[config.mk]
export PLATFORM = asap7
export DESIGN_NAME = regfile_onehot
export DESIGN_NICKNAME = d
export VERILOG_FILES = /design/src/rtl/regfile_onehot.sv
export SDC_FILE = /design/constraint.sdc
export NUM_CORES = 1
export LEC_CHECK = 0
export BUFFER_PORTS_ARGS = -buffer_cell BUFx4_ASAP7_75t_R
export CORE_MARGIN = 1
export CORE_UTILIZATION = 60
export CORNER = BC
export DETAILED_ROUTE_END_ITERATION = 8
export PLACE_DENSITY_LB_ADDON = 0.15
export SYNTH_ARGS = -nofsm -noshare
export SYNTH_HDL_FRONTEND = slang
export SYNTH_SLANG_ARGS = --single-unit
export TNS_END_PERCENT = 30
[constraint.sdc]
# times in ps, capacitances in fF
create_clock -name clk -period 405 [get_ports clk]
set_input_delay 40.5 -clock clk [delete_from_list [all_inputs] [get_ports clk]]
set_output_delay 40.5 -clock clk [all_outputs]
set_load 2 [all_outputs]
[src/rtl/regfile_onehot.sv]
// Eight-entry register file written through a one-hot load vector, with two
// combinational read ports, write-through bypass and multi-hot load detection.
module regfile_onehot #(
    parameter int unsigned WIDTH = 16
) (
    input  logic             clk,
    input  logic             reset,
    input  logic [7:0]       load_sel,
    input  logic [WIDTH-1:0] in,
    input  logic [2:0]       src_a,
    input  logic [2:0]       src_b,
    input  logic             clear_err,
    output logic [WIDTH-1:0] reg_a,
    output logic [WIDTH-1:0] reg_b,
    output logic             onehot_err,
    output logic [3:0]       err_count
);

    logic [WIDTH-1:0] regs_q [8];
    logic [WIDTH-1:0] regs_d [8];
    logic             onehot_err_q, onehot_err_d;
    logic [3:0]       err_count_q, err_count_d;

    logic             sel_none;
    logic             sel_multi;
    logic             sel_valid;
    logic [2:0]       sel_idx;
    logic [3:0]       cnt_base;

    // Clearing the lowest set bit leaves a nonzero value only for multi-hot.
    assign sel_none  = (load_sel == 8'd0);
    assign sel_multi = ((load_sel & (load_sel - 8'd1)) != 8'd0);
    assign sel_valid = !sel_none && !sel_multi;

    always_comb begin
        sel_idx = 3'd0;
        for (int i = 0; i < 8; i++) begin
            if (load_sel[i]) begin
                sel_idx = 3'(i);
            end
        end
    end

    always_comb begin
        for (int i = 0; i < 8; i++) begin
            regs_d[i] = regs_q[i];
        end
        if (sel_valid) begin
            regs_d[sel_idx] = in;
        end
    end

    // Clear takes effect first so a same-edge multi-hot event is still counted.
    always_comb begin
        cnt_base     = clear_err ? 4'd0 : err_count_q;
        onehot_err_d = clear_err ? 1'b0 : onehot_err_q;
        err_count_d  = cnt_base;
        if (sel_multi) begin
            onehot_err_d = 1'b1;
            err_count_d  = (cnt_base == 4'd15) ? 4'd15 : cnt_base + 4'd1;
        end
    end

    always_ff @(posedge clk or posedge reset) begin
        if (reset) begin
            for (int i = 0; i < 8; i++) begin
                regs_q[i] <= '0;
            end
            onehot_err_q <= 1'b0;
            err_count_q  <= 4'd0;
        end else begin
            for (int i = 0; i < 8; i++) begin
                regs_q[i] <= regs_d[i];
            end
            onehot_err_q <= onehot_err_d;
            err_count_q  <= err_count_d;
        end
    end

    always_comb begin
        reg_a = regs_q[src_a];
        reg_b = regs_q[src_b];
        if (sel_valid && (sel_idx == src_a)) begin
            reg_a = in;
        end
        if (sel_valid && (sel_idx == src_b)) begin
            reg_b = in;
        end
    end

    assign onehot_err = onehot_err_q;
    assign err_count  = err_count_q;

endmodule

==> reports/qor.yml <==
outcome:
  run_status: "completed"
critical_path:
  slowest_delay_ps: 55
  cpMaxStageDelayCell: "OA211x2"
  cpMostUsedCell: "BUFx4"
  worstSetupEndpointType: "output port"
  worstPathMaxFanout: 88
  critPathArrivalTime_ps: 337
  crit_required_ps: 365
  critical_path_class: "primary input to output port"
  startpoint_type: "primary input"
  path_cells: "BUFx4 > BUFx24 > OA211x2 > OR3x1 > NAND2x1 > NOR2x1 > AO21x1 > BUFx4"
placement:
  portBuffers: 69
  placed_area_um2: 145
  gp_congestion: 0.563
  place_worst_setup_slack_ps: 84.5
  dp_hpwl_um: 1910
  dp.cells: 1293
finish:
  final_core_util: 0.676
  n_antenna_cell: 0
  layout-drive-gt1-share: 0.356
  fin_nets: 1235
  final_cells: 1325
  design_area_um2: 150
  syn_to_final_growth_pct: 11.3
synth:
  ys_async_sr_fraction: 1.00
  post-synth-top-count-cell: "NAND2x1"
  syn_area_per_cell_um2: 0.126
  synth_top_area_share: 0.374
  yosysSeqAreaShare: 0.374
  synth_flop_cell: "DFFASRHQNx1"
  yosys.area.top_type: "DFFASRHQNx1"
  yosys-top-cells-area: "DFFASRHQNx1, NAND2x1, OA211x2"
  ys.warnings.count: 1
  ys_top_cells_by_count: "NAND2x1, OA211x2, DFFASRHQNx1, OA21x2, INVx1"
  netlist_area_um2: 135
  synthesis.instances: 1068
  ys_seq_elements: 133
  yosysUniqueCellTypes: 30
cts:
  clockRootBuffer: "BUFx4"
  cts.sinks: 133
  clockBufferDepth: 2
  cts_hold_buf: 0
  post-cts-setup-buffers: 0
  clkLatencyLatePin_ps: 63
  post_cts_resized: 0
  cts_tree: "done"
  htree_levels: 4
  cts_made_buffers: 17
  path_clk_slew_ps: 13
sta:
  worst_slack_ps: 27.9
  fin_hold_ws_ps: 1.48
  relSlewSlack: 0.394
  slew_viol_final: 0
  hold_violations: 0
  clock.fmax_ghz: 2.65
  tightest_slew_ps: 194
  setup_violations: 0
  finalSetupTns_ps: 0
  min_period_ps: 377
  finalClockSkew_ps: 3.08
  fin_crit_sh: 0.931
  rsz0062_at_grt: "no"
route:
  m2_length_um: 1070
  postRouteWirelength_um: 3090
  firstDrtPassIters: 4
  drt-initial-drc-count: 325
  antenna_left: 0
  drc: 0
  wl_m4_um: 415
  wire_per_inst_um: 2.33
  vias: 10395
  avgViaCountPerCell: 7.85
  route.m3.wl_um: 1560
floorplanning:
  initial_core_util: 0.608
  die_w_um: 17.0
  die_h_um: 17.0
  num_io_pins: 70
  die-area_um2: 289
  core_um2: 222
  num_rows: 55
global_route:
  grt_pass1_vias: 9161
  grtUsageTotal: 0.131
  grt_pass1_wl_um: 4800
  grt_max_degree: 89
  grt-ovfl-total: 0
pwr:
  finalPower_mw: 1.36
  p_leak_nw: 92.5
  powerDensity_nw_per_um2: 9030
  peakVddDrop_v: 0.00316
min_path:
  hold_path_class: "primary input to asynchronous set/reset pin"
flow_run:
  drv_cap: 0
[cell usage in the layout (no fill, tap or decap), drive strengths merged, types with 2 or more instances in the layout]
master,n
NAND2,260
OA211,135
OA21,133
DFFASRHQN,133
TIEHI,133
BUF,105
INV,96
OR3,74
AO21,51
AND2,34
NOR2,24
OR2,7
AND3,5
AND5,4
OR4,4
AND4,3
MAJ,2
NAND3,2
AO31,2
AO221,2
NOR3,2
[routing by layer]
layer / up-vias / part of all wire / global-route usage
M1: 3742 / - / -
M2: 5833 / 0.35 / 0.320
M3: 776 / 0.50 / 0.270
M4: 42 / 0.13 / 0.0301
M5: 2 / 0.013 / 0.0201
M6: 0 / 0.0019 / 0
M7: - / 0 / 0
[critical path, delay by kind of cell]
family                 cells  cell delay [ps]
AND/OR/NAND/NOR            3               42
buffers and inverters      3               92
AO/OA/AOI/OAI              2               74
[final cells by class]
| class | count | area, um2 |
|---|---|---|
| Inverter | 86 | 3.79 |
| Tie cell | 133 | 5.82 |
| Timing Repair Buffer | 83 | 9.14 |
| Sequential cell | 133 | 50.4 |
| Fill cell | 1251 | 71.9 |
| Clock buffer | 22 | 4.26 |
| Multi-Input combinational cell | 748 | 72.7 |
| Clock inverter | 10 | 0.846 |
| Tap cell | 110 | 3.21 |
[power breakdown]
part / leakage [nW] / total (mW) / switching, mW / internal [mW]
Clock: 4.63 / 0.522 / 0.217 / 0.305
Combinational: 71.1 / 0.320 / 0.153 / 0.167
Sequential: 16.8 / 0.514 / 0.0368 / 0.477
[final timing paths]
check,from,to,slack (ps),cells past startpoint
worst max-delay path,src_a[0],reg_a[4],28,8
worst min-delay path,reset,err_count[1]$_DFF_PP0_,1,2
worst max register to register,err_count[0]$_DFF_PP0_,err_count[2]$_DFF_PP0_,260,4
worst min register to register,regs_q[61]$_DFFE_PP0P_,regs_q[61]$_DFFE_PP0P_,48,2
max in group asynchronous,reset,regs_q[115]$_DFFE_PP0P_,308,3
min in group clk,clear_err,err_count[0]$_DFF_PP0_,3,3
[kinds of logic (layout without fill, tap and decap cells)]
family	after synthesis	after routing	synth area share
XOR/XNOR	1	1	0.00119
other	1	133	0.000324
AO/OA/AOI/OAI	326	326	0.259
flip-flops	133	133	0.374
adder cells (fa/ha/maj)	2	2	0.00194
buffers and inverters	186	201	0.0872
AND/OR/NAND/NOR	419	419	0.276
[sequential cells by signal (all words and copies together), names as in the netlist]
| name | count |
|---|---|
| err_count | 4 |
| onehot_err | 1 |
| regs_q | 128 |
(Power assumes the default switching activity.)
